## config.mk

```make
export PLATFORM = ihp-sg13g2
export DESIGN_NAME = pipe_ctrl
export DESIGN_NICKNAME = d
export VERILOG_FILES = /design/src/rtl/pipe_ctrl.sv
export SDC_FILE = /design/constraint.sdc
export NUM_CORES = 1
export LEC_CHECK = 0
export ABC_AREA = 1
export ABC_CLOCK_PERIOD_IN_PS = 1400
export BUFFER_PORTS_ARGS = -buffer_cell sg13g2_buf_4
export CAP_MARGIN = 20
export CORE_ASPECT_RATIO = 1.1
export CORE_MARGIN = 24
export CORE_UTILIZATION = 48
export CTS_CLUSTER_DIAMETER = 200
export DETAILED_ROUTE_END_ITERATION = 16
export PLACE_DENSITY = 0.78
export SYNTH_ARGS = -nofsm -noshare
export SYNTH_HDL_FRONTEND = slang
export SYNTH_SLANG_ARGS = --single-unit
```

## constraint.sdc

```tcl
create_clock -name clk -period 1.4 [get_ports clk]
set_clock_uncertainty 0.05 [all_clocks]
set_input_delay 0.07 -clock clk [delete_from_list [all_inputs] [get_ports clk]]
set_output_delay 0.07 -clock clk [all_outputs]
set_load 0.05 [all_outputs]
```

## src/rtl/pipe_ctrl.sv

```systemverilog
// -----------------------------------------------------------------------------
// pipe_ctrl
//
// Pipeline control scheduler for the five-stage CPU.
//
// Each cycle this block decides, from the instruction in MEM and the hazard and
// bus signals, which pipeline registers hold and which are cleared. It also
// sequences the machine modes RUN, EXC (inside a handler) and HALT. The saved
// return PC, the saved cause and the HALT resume PC are kept here.
//
// Ports
//   clk           in   clock
//   reset         in   asynchronous, active-high reset
//   if_busy       in   fetch bus not ready
//   mem_busy      in   data bus not ready
//   ld_hazard     in   load-use hazard from the decoder
//   br_taken      in   ID-stage branch redirect
//   mem_en        in   MEM-stage instruction valid
//   mem_pc        in   MEM-stage PC (word address)
//   mem_ctrl_op   in   0 NOP, 1 EXRT, 2 HALT, 3 NOP
//   mem_exp_code  in   MEM-stage exception code, 0 = none
//   irq           in   level interrupt request
//   int_en        in   global interrupt enable
//   if_stall .. mem_stall   out  hold the IF/ID .. MEM/WB register
//   if_flush .. mem_flush   out  clear the IF/ID .. MEM/WB register
//   new_pc        out  redirect target, 0 when there is no redirect
//   int_detect    out  interrupt accepted this cycle (single-cycle pulse)
//   epc           out  saved return PC
//   exc_code      out  saved cause
//   in_handler    out  machine is in EXC
//   halted        out  machine is in HALT
// -----------------------------------------------------------------------------
module pipe_ctrl #(
    parameter int                ADDR_W   = 30,
    parameter int                EXP_W    = 3,
    parameter logic [ADDR_W-1:0] VEC_ADDR = 30'h100,
    parameter logic [EXP_W-1:0]  IRQ_CODE = 3'd1
) (
    input  logic              clk,
    input  logic              reset,
    input  logic              if_busy,
    input  logic              mem_busy,
    input  logic              ld_hazard,
    input  logic              br_taken,
    input  logic              mem_en,
    input  logic [ADDR_W-1:0] mem_pc,
    input  logic [1:0]        mem_ctrl_op,
    input  logic [EXP_W-1:0]  mem_exp_code,
    input  logic              irq,
    input  logic              int_en,
    output logic              if_stall,
    output logic              id_stall,
    output logic              ex_stall,
    output logic              mem_stall,
    output logic              if_flush,
    output logic              id_flush,
    output logic              ex_flush,
    output logic              mem_flush,
    output logic [ADDR_W-1:0] new_pc,
    output logic              int_detect,
    output logic [ADDR_W-1:0] epc,
    output logic [EXP_W-1:0]  exc_code,
    output logic              in_handler,
    output logic              halted
);

    typedef enum logic [1:0] {
        ST_RUN  = 2'd0,
        ST_EXC  = 2'd1,
        ST_HALT = 2'd2
    } state_t;

    localparam logic [1:0] OP_EXRT = 2'd1;
    localparam logic [1:0] OP_HALT = 2'd2;

    // -------------------------------------------------------------------------
    // State registers
    // -------------------------------------------------------------------------
    state_t              state_q,    state_d;
    logic [ADDR_W-1:0]   epc_q,      epc_d;
    logic [EXP_W-1:0]    exc_code_q, exc_code_d;
    logic [ADDR_W-1:0]   halt_pc_q,  halt_pc_d;

    always_ff @(posedge clk or posedge reset) begin
        if (reset) begin
            state_q    <= ST_RUN;
            epc_q      <= '0;
            exc_code_q <= '0;
            halt_pc_q  <= '0;
        end else begin
            state_q    <= state_d;
            epc_q      <= epc_d;
            exc_code_q <= exc_code_d;
            halt_pc_q  <= halt_pc_d;
        end
    end

    // -------------------------------------------------------------------------
    // Event decode
    // -------------------------------------------------------------------------
    logic              stall_all;
    logic              exc_evt;
    logic              exrt_evt;
    logic              halt_evt;
    logic              irq_req;
    logic [ADDR_W-1:0] mem_pc_inc;

    assign stall_all  = if_busy | mem_busy;
    assign exc_evt    = mem_en & (mem_exp_code != '0);
    assign exrt_evt   = mem_en & (mem_ctrl_op == OP_EXRT);
    assign halt_evt   = mem_en & (mem_ctrl_op == OP_HALT);
    assign irq_req    = irq & int_en;
    // Wraps modulo 2^ADDR_W by construction.
    assign mem_pc_inc = mem_pc + ADDR_W'(1);

    // -------------------------------------------------------------------------
    // Combinational control: stage stall/flush, redirect and next state.
    // Exactly one event is honoured per cycle, highest priority first.
    // -------------------------------------------------------------------------
    logic [3:0] stall_vec;   // {if, id, ex, mem}
    logic [3:0] flush_vec;   // {if, id, ex, mem}
    logic [ADDR_W-1:0] new_pc_c;
    logic              int_detect_c;

    always_comb begin
        stall_vec    = 4'b0000;
        flush_vec    = 4'b0000;
        new_pc_c     = '0;
        int_detect_c = 1'b0;
        state_d      = state_q;
        epc_d        = epc_q;
        exc_code_d   = exc_code_q;
        halt_pc_d    = halt_pc_q;

        if (reset) begin
            // Outputs stay at their zero defaults while reset is held; the
            // registers are being cleared asynchronously anyway.
        end else if (stall_all) begin
            // A bus wait freezes everything; pending events are simply
            // re-evaluated once the bus is ready again.
            stall_vec = 4'b1111;
        end else if (state_q == ST_HALT) begin
            stall_vec = 4'b1111;
            // Only an enabled interrupt wakes the core; mem_en is irrelevant
            // because the pipeline behind the HALT is empty.
            if (irq_req) begin
                flush_vec    = 4'b1111;
                new_pc_c     = VEC_ADDR;
                int_detect_c = 1'b1;
                epc_d        = halt_pc_q;
                exc_code_d   = IRQ_CODE;
                state_d      = ST_EXC;
            end
        end else begin
            // RUN or EXC
            if (exc_evt) begin
                // Nested exceptions inside the handler overwrite EPC.
                flush_vec  = 4'b1111;
                new_pc_c   = VEC_ADDR;
                epc_d      = mem_pc;
                exc_code_d = mem_exp_code;
                state_d    = ST_EXC;
            end else if (exrt_evt) begin
                flush_vec = 4'b1111;
                new_pc_c  = epc_q;
                state_d   = ST_RUN;
            end else if (irq_req && mem_en && (state_q == ST_RUN)) begin
                // The MEM instruction is squashed and re-executed on return,
                // so its own PC becomes the return address.
                flush_vec    = 4'b1111;
                new_pc_c     = VEC_ADDR;
                int_detect_c = 1'b1;
                epc_d        = mem_pc;
                exc_code_d   = IRQ_CODE;
                state_d      = ST_EXC;
            end else if (halt_evt) begin
                // MEM/WB is left alone so the HALT itself retires.
                flush_vec = 4'b1110;
                new_pc_c  = mem_pc_inc;
                halt_pc_d = mem_pc_inc;
                state_d   = ST_HALT;
            end else if (ld_hazard) begin
                // Hold IF and ID, insert a bubble into EX. Masks br_taken:
                // the branch is re-seen once the hazard resolves.
                stall_vec = 4'b1100;
                flush_vec = 4'b0100;
            end else if (br_taken) begin
                flush_vec = 4'b1000;
            end
        end
    end

    // -------------------------------------------------------------------------
    // Outputs
    // -------------------------------------------------------------------------
    assign if_stall   = stall_vec[3];
    assign id_stall   = stall_vec[2];
    assign ex_stall   = stall_vec[1];
    assign mem_stall  = stall_vec[0];
    assign if_flush   = flush_vec[3];
    assign id_flush   = flush_vec[2];
    assign ex_flush   = flush_vec[1];
    assign mem_flush  = flush_vec[0];
    assign new_pc     = new_pc_c;
    assign int_detect = int_detect_c;
    assign epc        = epc_q;
    assign exc_code   = exc_code_q;
    assign in_handler = (state_q == ST_EXC);
    assign halted     = (state_q == ST_HALT);

endmodule
```

-- Word level (Yosys, flattened, before mapping)
Cells that the tools add are included.
- register bits after elaboration: 65
- input bits: 44
- output and inout bits: 74
- logic and storage cells: 80
- add/subtract/negate cells: 1
- eq/ne operators: 6
- muxes and demuxes: 49
- bitwise gates (word level): 11
- reductions and logical operators: 9
- operators by type and width (kind ; count):
    $mux W30 ; 12
    $mux W4 ; 18
    $add A30 B1 Y30 const B ; 1
    $mux W3 ; 5
    $mux W2 ; 6
    $mux W9 ; 1
    $mux W1 ; 7
    $reduce_and A7 Y1 ; 1
    $not A1 Y1 ; 6
    $reduce_bool A3 Y1 ; 2
    $reduce_and A5 Y1 ; 1
    $reduce_bool A5 Y1 ; 1
    $and A1 B1 Y1 ; 4
    $eq A2 B1 Y1 const B ; 2
    $eq A2 B2 Y1 const B ; 2
    $reduce_and A4 Y1 ; 1
    $ne A3 B3 Y1 const B ; 1
    $logic_and A1 B1 Y1 ; 2
    $logic_not A2 Y1 ; 1
    $ne A2 B1 Y1 const B ; 1
    $or A1 B1 Y1 ; 1

-- Depth between registers and ports, before layout
Gate-level depths: netlist (run 1).
- depth after elaboration: 9
- gate-level depth with buffers: 12
- mapped depth without buffers: 12

-- Worst setup path before layout (run 1)
OpenSTA, ideal clock, no wires.
- path type: input-to-output
- start point: input reset
- end point: output if_stall
- arrival: 1760 ps
- required time: 1280 ps
- setup slack: -480 ps
- cell stages on the path: 4
- buffers on the path: 1
- cells stage by stage: inv_1 nand3_1 nand2b_1 buf_1
- word-level cells in the longest chain between the ends: 1
- ends and longest elaborated chain (what ; line ; text):
    start: declaration ; 40 ; input logic reset,
    $mux W4 ; 135 ; if (reset) begin
    end: declaration ; 51 ; output logic if_stall,
No other way between the ends.

-- Worst setup path in the final report (run 1)
- start point: input mem_pc[2]
- end point: output new_pc[24]
- word-level cells in the longest chain between the ends: 8
- ends and longest elaborated chain (what ; line ; text):
    start: declaration ; 46 ; input logic [ADDR_W-1:0] mem_pc,
    $add A30 B1 Y30 ; 114 ; assign mem_pc_inc = mem_pc + ADDR_W'(1);
    $mux W30 ; 176 ; end else if (halt_evt) begin
    $mux W30 ; 167 ; end else if (irq_req && mem_en && (state_q == ST_RUN)) begin
    $mux W30 ; 163 ; end else if (exrt_evt) begin
    $mux W30 ; 156 ; if (exc_evt) begin
    $mux W30 ; 142 ; end else if (state_q == ST_HALT) begin
    $mux W30 ; 138 ; end else if (stall_all) begin
    $mux W30 ; 135 ;
    end: declaration ; 59 ; output logic [ADDR_W-1:0] new_pc,
No other way between the ends.

==> results of run 1 <==
-- cell usage in the layout, fill, tap and decap left out --
master	instances
buf_1	177
o21ai_1	117
buf_4	112
inv_1	105
nand2_1	87
dfrbpq_1	63
buf_8	51
nand3_1	35
dlygate4sd3_1	28
buf_2	24
nand2_2	15
nand2b_1	13
nor2_1	11
buf_16	10
a21oi_2	9
inv_2	7
nor2_2	7
nor3_2	5
nor3_1	4
nand4_1	4
a21oi_1	3
nor4_2	2
inv_4	2
nor4_1	2
nand3b_1	2
dfrbpq_2	2
inv_8	1
and3_1	1
a21o_1	1
nor2b_2	1
nand2b_2	1
mux2_1	1
-- per-layer routing --
layer / part of all wire / vias up / GRT usage
Metal1: - / 2464 / -
Metal3: 0.36 / 694 / 0.153
Metal5: 0.0045 / - / 0
Metal4: 0.17 / 14 / 0.0147
Metal2: 0.47 / 2709 / 0.314
-- synthesized netlist by cell type, drive strengths merged --
cell	n	area, sq um
nand2	102	748
mux2	1	18.1
and3	1	12.7
buf	25	198
nor2b	1	12.7
nor2	18	138
o21ai	117	1060
nand3	35	318
dfrbpq	65	3180
a21oi	12	109
nand2b	14	127
nand3b	2	25.4
nor4	4	43.5
nor3	9	103
nand4	4	43.5
inv	100	544
a21o	1	12.7
-- sequential cells by signal, summed over array words and instances, names as in the netlist --
register and flops:
halt_pc_q 30, state_q 2, epc 30, exc_code 3
-- area by class of cell --
cell class	instances	area, sq um	area share
sequential	65	3190	0.265
timing repair buffer	385	4850	0.403
clock buffer	17	392	0.0326
inverter	100	581	0.0483
clock inverter	15	81.6	0.00679
multi-input combinational	321	2930	0.244
-- cell families after synthesis --
kind of cell,Yosys count,synth area share
AOI/OAI and AO/OA,130,0.177
buffers and inverters,125,0.111
DFF,65,0.475
muxes,1,0.00271
and+or+nand+nor,190,0.235
-- worst paths after layout --
kind | startpoint | to | slack (ns)
max | mem_pc[2] | new_pc[24] | -0.48
min | mem_pc[2] | epc[2]$_DFFE_PP0P_ | 0.04
max reg2reg | state_q[1]$_DFFE_PP0P_ | state_q[1]$_DFFE_PP0P_ | -0.39
min reg2reg | epc[14]$_DFFE_PP0P_ | epc[14]$_DFFE_PP0P_ | 0.25
max in group asynchronous | reset | epc[10]$_DFFE_PP0P_ | 0.83
min in group asynchronous | reset | epc[23]$_DFFE_PP0P_ | 0.07
-- where the power goes --
part	internal, mW	switching, mW
clock	0.893	0.636
combinational	1.29	2.19
sequential	3.47	0.371
-- what timing repair did --
item                       in CTS  in global routing
setup buffers                 103                 57
hold buffers                   28                  0
gates resized for setup        53                 85
pin swaps                      27                 31
hold endpoints to repair       27                  0
setup endpoints to repair      51                 82
-- worst max-delay path: cells and delay by family --
family          cells  cell delay, ns
buf+inv             6            0.62
simple gates        8            0.97
compound gates      1            0.10
==> impl_metrics.json, run 1 <==
{
  "dr.pass1.iters": 5,
  "port_buffers": 117,
  "relSlewSlack": 0.900,
  "final.min_clock_period_ns": 1.88,
  "ioPinCount": 118,
  "dpl-instance-area_sq_mm": 0.00924,
  "routed-wl-metal4_um": 4830,
  "largest_net_degree_at_the_start_of_global_routing": 17,
  "timing_max_transition_violations_final": 0,
  "syn-mean-instance-area_sq_um": 13.1,
  "total_power_mw": 8.85,
  "postRouteWirelength_um": 29100,
  "clk_latency_ns": 0.33,
  "crit_top_cell": "buf_4",
  "floorplan.rows": 32,
  "drtIter0Drc": 742,
  "synth.ff_latch_count": 65,
  "timing_worst_slew_pin_value_ns": 0.252,
  "seq_area_frac_synth": 0.475,
  "layout.filler_cells": 352,
  "initial_antenna_violation_count": 0,
  "synth_fp_nets": 555,
  "grt_pass1_wl_um": 35700,
  "path_cells": "buf_4 -> inv_2 -> nor3_2 -> nand4_1 -> buf_4 -> nor3_2 -> nand4_1 -> buf_4 -> buf_8 -> nor2_2 -> nand3_1 -> nand2b_1 -> nand3_1 -> o21ai_1 -> buf_4",
  "nets": 934,
  "power_per_standard_cell_area_mw_per_mm2": 737,
  "max_freq_ghz": 0.533,
  "worst_setup_path_start_kind": "primary input",
  "flow.area_growth_from_synthesis_pct": 79.4,
  "detailedPlacementHpwl_um": 14600,
  "critical_path.endpoint_type": "primary output",
  "ctsHtreeMaxLevel": 4,
  "critical_path_arrival_ns": 1.76,
  "critical_path_peak_fanout": 4,
  "critPathKind": "in2out",
  "post_synth_instance_area_sq_mm": 0.00670,
  "power.ir.vdd_worst_mv": 9.23,
  "route.detailed.vias_per_inst": 6.51,
  "synthCells": 511,
  "cts-buffers-inserted": 17,
  "violations": "max-fanout violations, negative setup slack",
  "root_buffer": "buf_4",
  "required_ns": 1.28,
  "drt_drc_violations_left": 0,
  "rsz0062_at_grt": "yes",
  "synth.yosys.warnings": 1,
  "max-cap-violations": 0,
  "pins_over_their_fanout_limit": 1,
  "place_inst": 724,
  "grt_pass1_vias": 5007,
  "timing.final.crit_share": 1.34,
  "finish.utilization": 0.885,
  "n_tap_cell": 0,
  "setup_violations": 87,
  "final_hold_violations": 0,
  "globalRoute.totalOverflow": 0,
  "routed-wl-metal3_um": 10600,
  "cts_num_sinks": 65,
  "wl_per_cell_um": 32.3,
  "vias": 5881,
  "final_cell_count_no_fill": 903,
  "hold_path_depth": 4,
  "gp_congestion": 0.593,
  "tritoncts": "built",
  "drtAntennaViolNets": 0,
  "max-clock-path-buffers": 2,
  "grt_usage": 0.115,
  "floorplan.die.width_um": 161,
  "synth_cell_types": 22,
  "fp.dieArea_sq_mm": 0.0276,
  "hold_class": "in2reg",
  "final_worst_hold_slack_ns": 0.0361,
  "antenna_cells_inserted": 0,
  "place_worst_setup_slack_ns": -0.273,
  "max_stage_delay_ns": 0.17,
  "power_leakage_nw": 257,
  "timing.critical_path.slowest_stage_cell": "buf_4",
  "run_status": "finished with violations",
  "die_height_um": 172,
  "minimum_setup_slack_in_the_final_design_ns": -0.476,
  "worst_setup_hold_path_clk_slew_ns": 0.03,
  "final.setup.tns_ns": -16.71,
  "final_cell_area_sq_mm": 0.0120,
  "floorplan.initialDensity": 0.493,
  "drive_gt1_frac": 0.276,
  "detail_route.wirelength.metal2_um": 13600,
  "cell_depth_of_the_worst_flop_to_flop_path": 20,
  "core_area_sq_mm": 0.0136
}
No activity file was read; power rests on OpenSTA's default activity.
==> run 2: changes to the inputs <==
--- a/config.mk
+++ b/config.mk
@@ -15,6 +15,7 @@
 export CTS_CLUSTER_DIAMETER = 200
 export DETAILED_ROUTE_END_ITERATION = 16
 export PLACE_DENSITY = 0.78
+export SKIP_LAST_GASP = 1
 export SYNTH_ARGS = -nofsm -noshare
 export SYNTH_HDL_FRONTEND = slang
 export SYNTH_SLANG_ARGS = --single-unit
==> impl_metrics.json, run 2 (same netlist as run 1, synthesis figures left out) <==
{
  "timing_worst_slew_pin_value_ns": 0.236,
  "core_area_sq_mm": 0.0136,
  "p_switching_mw": 3.11,
  "place_inst": 724,
  "clock_network_fraction_of_total_power": 0.175,
  "power.sequential.fraction": 0.437,
  "layout.filler_cells": 409,
  "detail_route.wirelength.metal2_um": 13100,
  "relSlewSlack": 0.906,
  "floorplan.die.width_um": 161,
  "power.ir.vdd_worst_mv": 15.0,
  "critPathKind": "reg2reg",
  "worstHoldStart": "mem_pc[15]",
  "critical_path_arrival_ns": 1.97,
  "drt_drc_violations_left": 0,
  "initial_antenna_violation_count": 0,
  "vias": 5555,
  "clk_latency_ns": 0.34,
  "run_status": "finished with violations",
  "detailedPlacementHpwl_um": 14600,
  "timing.final.crit_share": 1.29,
  "fp.dieArea_sq_mm": 0.0276,
  "final_worst_hold_slack_ns": 0.0316,
  "postRouteWirelength_um": 26900,
  "setup_violations": 78,
  "final_hold_violations": 0,
  "nets": 919,
  "worst_setup_path_start_kind": "flip-flop",
  "worst_setup_hold_path_clk_slew_ns": 0.03,
  "power_per_standard_cell_area_mw_per_mm2": 739,
  "layout.cells.most_common": "buf_1",
  "critical_path_peak_fanout": 2,
  "whs_endpoint": "epc[15]$_DFFE_PP0P_",
  "final_cell_count_no_fill": 888,
  "final.min_clock_period_ns": 1.81,
  "rsz0062_at_grt": "yes",
  "cts_num_sinks": 65,
  "max-clock-path-buffers": 2,
  "minimum_setup_slack_in_the_final_design_ns": -0.410,
  "ff2ff_setup_slack_ns": -0.41,
  "ctsHtreeMaxLevel": 4,
  "grt_pass1_wl_um": 35700,
  "r2r_start": "state_q[1]$_DFFE_PP0P_",
  "gp_congestion": 0.593,
  "violations": "max-fanout violations, negative setup slack",
  "routed-wl-metal4_um": 3830,
  "max_freq_ghz": 0.553,
  "required_ns": 1.56,
  "floorplan.rows": 32,
  "antenna_cells_inserted": 0,
  "route.detailed.vias_per_inst": 6.26,
  "top_signal_layer_used": "Metal5",
  "grt_pass1_vias": 5007,
  "power_leakage_nw": 257,
  "cts-buffers-inserted": 17,
  "routed-wl-metal3_um": 9980,
  "comb_power_share": 0.388,
  "hold_class": "in2reg",
  "timing_max_transition_violations_final": 0,
  "hold_path_depth": 4,
  "die_height_um": 172,
  "swShare": 0.357,
  "root_buffer": "buf_4",
  "drive_gt1_frac": 0.270,
  "grt_usage": 0.115,
  "dr.pass1.iters": 5,
  "pins_over_their_fanout_limit": 1,
  "finish.utilization": 0.868,
  "critical_path.endpoint_type": "flip-flop",
  "tritoncts": "built",
  "drtIter0Drc": 639,
  "floorplan.initialDensity": 0.493,
  "port_buffers": 117,
  "n_tap_cell": 0,
  "max-cap-violations": 0,
  "rr_endpoint": "state_q[1]$_DFFE_PP0P_",
  "largest_net_degree_at_the_start_of_global_routing": 17,
  "intPower_mw": 5.61,
  "total_power_mw": 8.72,
  "wl_per_cell_um": 30.3,
  "drtAntennaViolNets": 0,
  "cell_depth_of_the_worst_flop_to_flop_path": 20,
  "globalRoute.totalOverflow": 0,
  "layout_common_cells": "buf_1, buf_4, o21ai_1",
  "ioPinCount": 118,
  "flow.area_growth_from_synthesis_pct": 76.1
}
run 2: changes by cell type in the layout (fill, tap and decap cells not counted), sizes merged:
| cell | change |
|---|---|
| buf | -15 |
run 2: metal layers:
layer   up-vias  track usage
Metal5        -            0
Metal1     2432            -
Metal4        9       0.0147
Metal2     2600        0.314
Metal3      514        0.153
run 2: cell type report:
class	count	area (sq um)	share of cell area
Timing Repair Buffer	370	4650	0.394
Sequential cell	65	3190	0.270
Multi-Input combinational cell	321	2900	0.246
Inverter	100	581	0.0492
Clock buffer	17	392	0.0332
Clock inverter	15	81.6	0.00692
run 2: power groups by stage:
stage               registers, mW  clock network (mW)  logic [mW]
global placement             3.75                   0        2.68
floorplan                    4.41                   0       0.984
detailed placement           3.78                   0        2.76
finish                       3.81                1.52        3.38
global route                 3.86                1.60        3.61
CTS                          3.77                1.48        3.02
run 2: how the worst max path moves through the flow:
stage | startpoint | endpoint | slack (ns)
6_report | state_q[1]$_DFFE_PP0P_ | state_q[1]$_DFFE_PP0P_ | -0.41
5_1_grt | mem_pc[1] | new_pc[20] | -0.56
4_1_cts | state_q[1]$_DFFE_PP0P_ | new_pc[9] | -0.22
3_5_place_dp | mem_pc[1] | new_pc[29] | -0.27
3_3_place_gp | mem_pc[3] | new_pc[28] | -0.20
2_1_floorplan | mem_pc[1] | new_pc[26] | -0.04
run 2: worst max-delay path, cell delays in order, from the launching register on:
cell      delay, ns
dfrbpq_2       0.19
inv_2          0.03
buf_1          0.07
buf_1          0.07
buf_1          0.07
buf_1          0.09
buf_1          0.11
buf_1          0.10
buf_1          0.08
buf_1          0.06
buf_1          0.06
buf_1          0.06
buf_1          0.06
buf_1          0.06
buf_1          0.07
buf_1          0.07
buf_1          0.08
buf_1          0.07
buf_1          0.07
buf_1          0.08
a21oi_2        0.08
run 2: through the flow:
stage	TNS (ns)	instance area (sq um)	setup WS (ns)
after detailed placement	-4.70	9240	-0.273
after global placement	-2.53	9240	-0.195
after CTS	-6.61	11400	-0.223
after global routing	-19.67	11800	-0.563
after floorplan	-0.0961	6710	-0.0350
final	-12.02	11800	-0.410
run 2: timing repair:
item / 4_1_cts / 5_1_grt
gates resized for setup: 53 / 67
setup buffers: 103 / 61
setup endpoints to repair: 51 / 82
pin swaps: 26 / 25
hold endpoints to repair: 27 / 0
hold buffers: 28 / 0
==> run 3: changes to the inputs <==
--- a/config.mk
+++ b/config.mk
@@ -9,7 +9,6 @@
 export ABC_CLOCK_PERIOD_IN_PS = 1400
 export BUFFER_PORTS_ARGS = -buffer_cell sg13g2_buf_4
 export CAP_MARGIN = 20
-export CORE_ASPECT_RATIO = 1.1
 export CORE_MARGIN = 24
 export CORE_UTILIZATION = 48
 export CTS_CLUSTER_DIAMETER = 200
==> impl_metrics.json, run 3 (same netlist as run 1, synthesis figures left out) <==
{
  "run_status": "finished with violations",
  "violations": "max-fanout violations, negative setup slack",
  "drtAntennaViolNets": 0,
  "drive_gt1_frac": 0.273,
  "grt_pass1_vias": 4627,
  "largest_net_degree_at_the_start_of_global_routing": 17,
  "vias": 5019,
  "layout.cells.most_common": "buf_1",
  "rsz0062_at_grt": "yes",
  "power_per_standard_cell_area_mw_per_mm2": 739,
  "hold_class": "in2reg",
  "ctsHtreeMaxLevel": 4,
  "final.min_clock_period_ns": 1.68,
  "pins_over_their_fanout_limit": 1,
  "clock_network_fraction_of_total_power": 0.177,
  "tritoncts": "built",
  "timing_worst_slew_pin_value_ns": 0.262,
  "port_buffers": 117,
  "flow.area_growth_from_synthesis_pct": 69.6,
  "final.setup.tns_ns": -10.35,
  "gp_congestion": 0.576,
  "power_leakage_nw": 258,
  "final_cell_area_sq_mm": 0.0114,
  "floorplan.initialDensity": 0.500,
  "setup_violations": 75,
  "cts_num_sinks": 65,
  "critical_path_peak_fanout": 4,
  "worst_setup_hold_path_clk_slew_ns": 0.03,
  "minimum_setup_slack_in_the_final_design_ns": -0.279,
  "critical_path_cell_count": 15,
  "setup.worst_path.start": "mem_pc[1]",
  "root_buffer": "buf_4",
  "route.detailed.vias_per_inst": 5.93,
  "floorplan.rows": 30,
  "intPower_mw": 5.52,
  "layout.filler_cells": 452,
  "critical-path-top-delay-family": "simple AND/OR/NAND/NOR gates",
  "timing.critical_path.slowest_stage_cell": "buf_4",
  "comb_power_share": 0.372,
  "antenna_cells_inserted": 0,
  "globalRoute.totalOverflow": 0,
  "critical_path_arrival_ns": 1.56,
  "swShare": 0.342,
  "ioPinCount": 118,
  "floorplan.die.width_um": 166,
  "place_worst_setup_slack_ns": -0.184,
  "r2r_start": "state_q[1]$_DFFE_PP0P_",
  "fp.dieArea_sq_mm": 0.0276,
  "max_freq_ghz": 0.596,
  "hold_path_depth": 4,
  "final_hold_violations": 0,
  "worstHoldStart": "mem_pc[3]",
  "wl_per_cell_um": 27.2,
  "max-clock-path-buffers": 2,
  "drtIter0Drc": 377,
  "postRouteWirelength_um": 23000,
  "final_worst_hold_slack_ns": 0.0164,
  "n_tap_cell": 0,
  "final_cell_count_no_fill": 847,
  "relSlewSlack": 0.896,
  "dr.pass1.iters": 6,
  "place_inst": 726,
  "cts-buffers-inserted": 17,
  "timing.final.crit_share": 1.20,
  "dpl-instance-area_sq_mm": 0.00924,
  "seq_area_sq_mm": 0.00319,
  "grt_pass1_wl_um": 32200,
  "grt_usage": 0.101,
  "path_cells": "buf_16 -> nand2_2 -> nor3_2 -> nand4_1 -> buf_4 -> nor3_2 -> nand4_1 -> buf_4 -> nor3_2 -> buf_2 -> nand2_1 -> nand2b_1 -> nand3_1 -> o21ai_1 -> buf_4",
  "core_area_sq_mm": 0.0134,
  "power.ir.vdd_worst_mv": 11.9,
  "clk_latency_ns": 0.33,
  "power.sequential.fraction": 0.451,
  "layout_common_cells": "buf_1, o21ai_1, buf_4",
  "max-cap-violations": 0,
  "critPathKind": "in2out",
  "drt_drc_violations_left": 0,
  "detailedPlacementHpwl_um": 14300,
  "max_stage_delay_ns": 0.15,
  "required_ns": 1.28,
  "multi_input_area_sq_mm": 0.00291,
  "timing_max_transition_violations_final": 0,
  "initial_antenna_violation_count": 0,
  "worst_setup_path_start_kind": "primary input",
  "worst-path-buf-inv": 5,
  "p_switching_mw": 2.88,
  "critical_path.endpoint_type": "primary output",
  "nets": 878,
  "die_height_um": 166,
  "cell_depth_of_the_worst_flop_to_flop_path": 18
}
[run 3: worst min-delay path: cells and delay by family]
family / cells / cell delay (ns)
AO/OA/AOI/OAI: 2 / 0.17
buffers and inverters: 2 / 0.12
[run 3: final cells by class]
cell class,instances,share of cell area
timing repair buffer,329,0.371
sequential,65,0.281
multi-input combinational,321,0.256
clock inverter,15,0.00719
inverter,100,0.0508
clock buffer,17,0.0345
[run 3: metal layers]
| metal | up-vias | wire length (um) | GRT usage |
|---|---|---|---|
| Metal4 | 0 | 2180 | 0.00464 |
| Metal5 | - | 0 | 0 |
| Metal1 | 2345 | - | - |
| Metal3 | 364 | 9240 | 0.149 |
| Metal2 | 2310 | 11600 | 0.266 |
[run 3: path summary, 6_finish.rpt]
path / endpoint / slack (ns)
max: new_pc[28] / -0.28
min: epc[3]$_DFFE_PP0P_ / 0.02
max reg2reg: halt_pc_q[9]$_DFFE_PP0P_ / -0.21
min reg2reg: epc[16]$_DFFE_PP0P_ / 0.25
max in group asynchronous: halt_pc_q[11]$_DFFE_PP0P_ / 0.48
min in group asynchronous: epc[26]$_DFFE_PP0P_ / 0.39
[run 3: repair_timing]
item	CTS	global route
cloned	0	0
setup buffers	60	24
endpoints found under the hold margin	28	0
hold buffers	29	0
pin swaps	26	32
resized for setup	57	57
setup endpoints to repair	52	78
[run 3: through the flow]
step                utilization  power [mW]
finish                    0.848        8.40
global route              0.848        8.75
CTS                       0.821        8.17
detailed placement        0.690        6.52
global placement          0.690        6.44
floorplan                     -        5.40
[run 3: power by group through the flow]
stage | Combinational (mW) | Clock [mW] | Sequential (mW)
CTS | 2.94 | 1.48 | 3.75
floorplan | 0.984 | 0 | 4.41
detailed placement | 2.75 | 0 | 3.77
global placement | 2.69 | 0 | 3.75
global route | 3.34 | 1.56 | 3.84
finish | 3.13 | 1.48 | 3.79
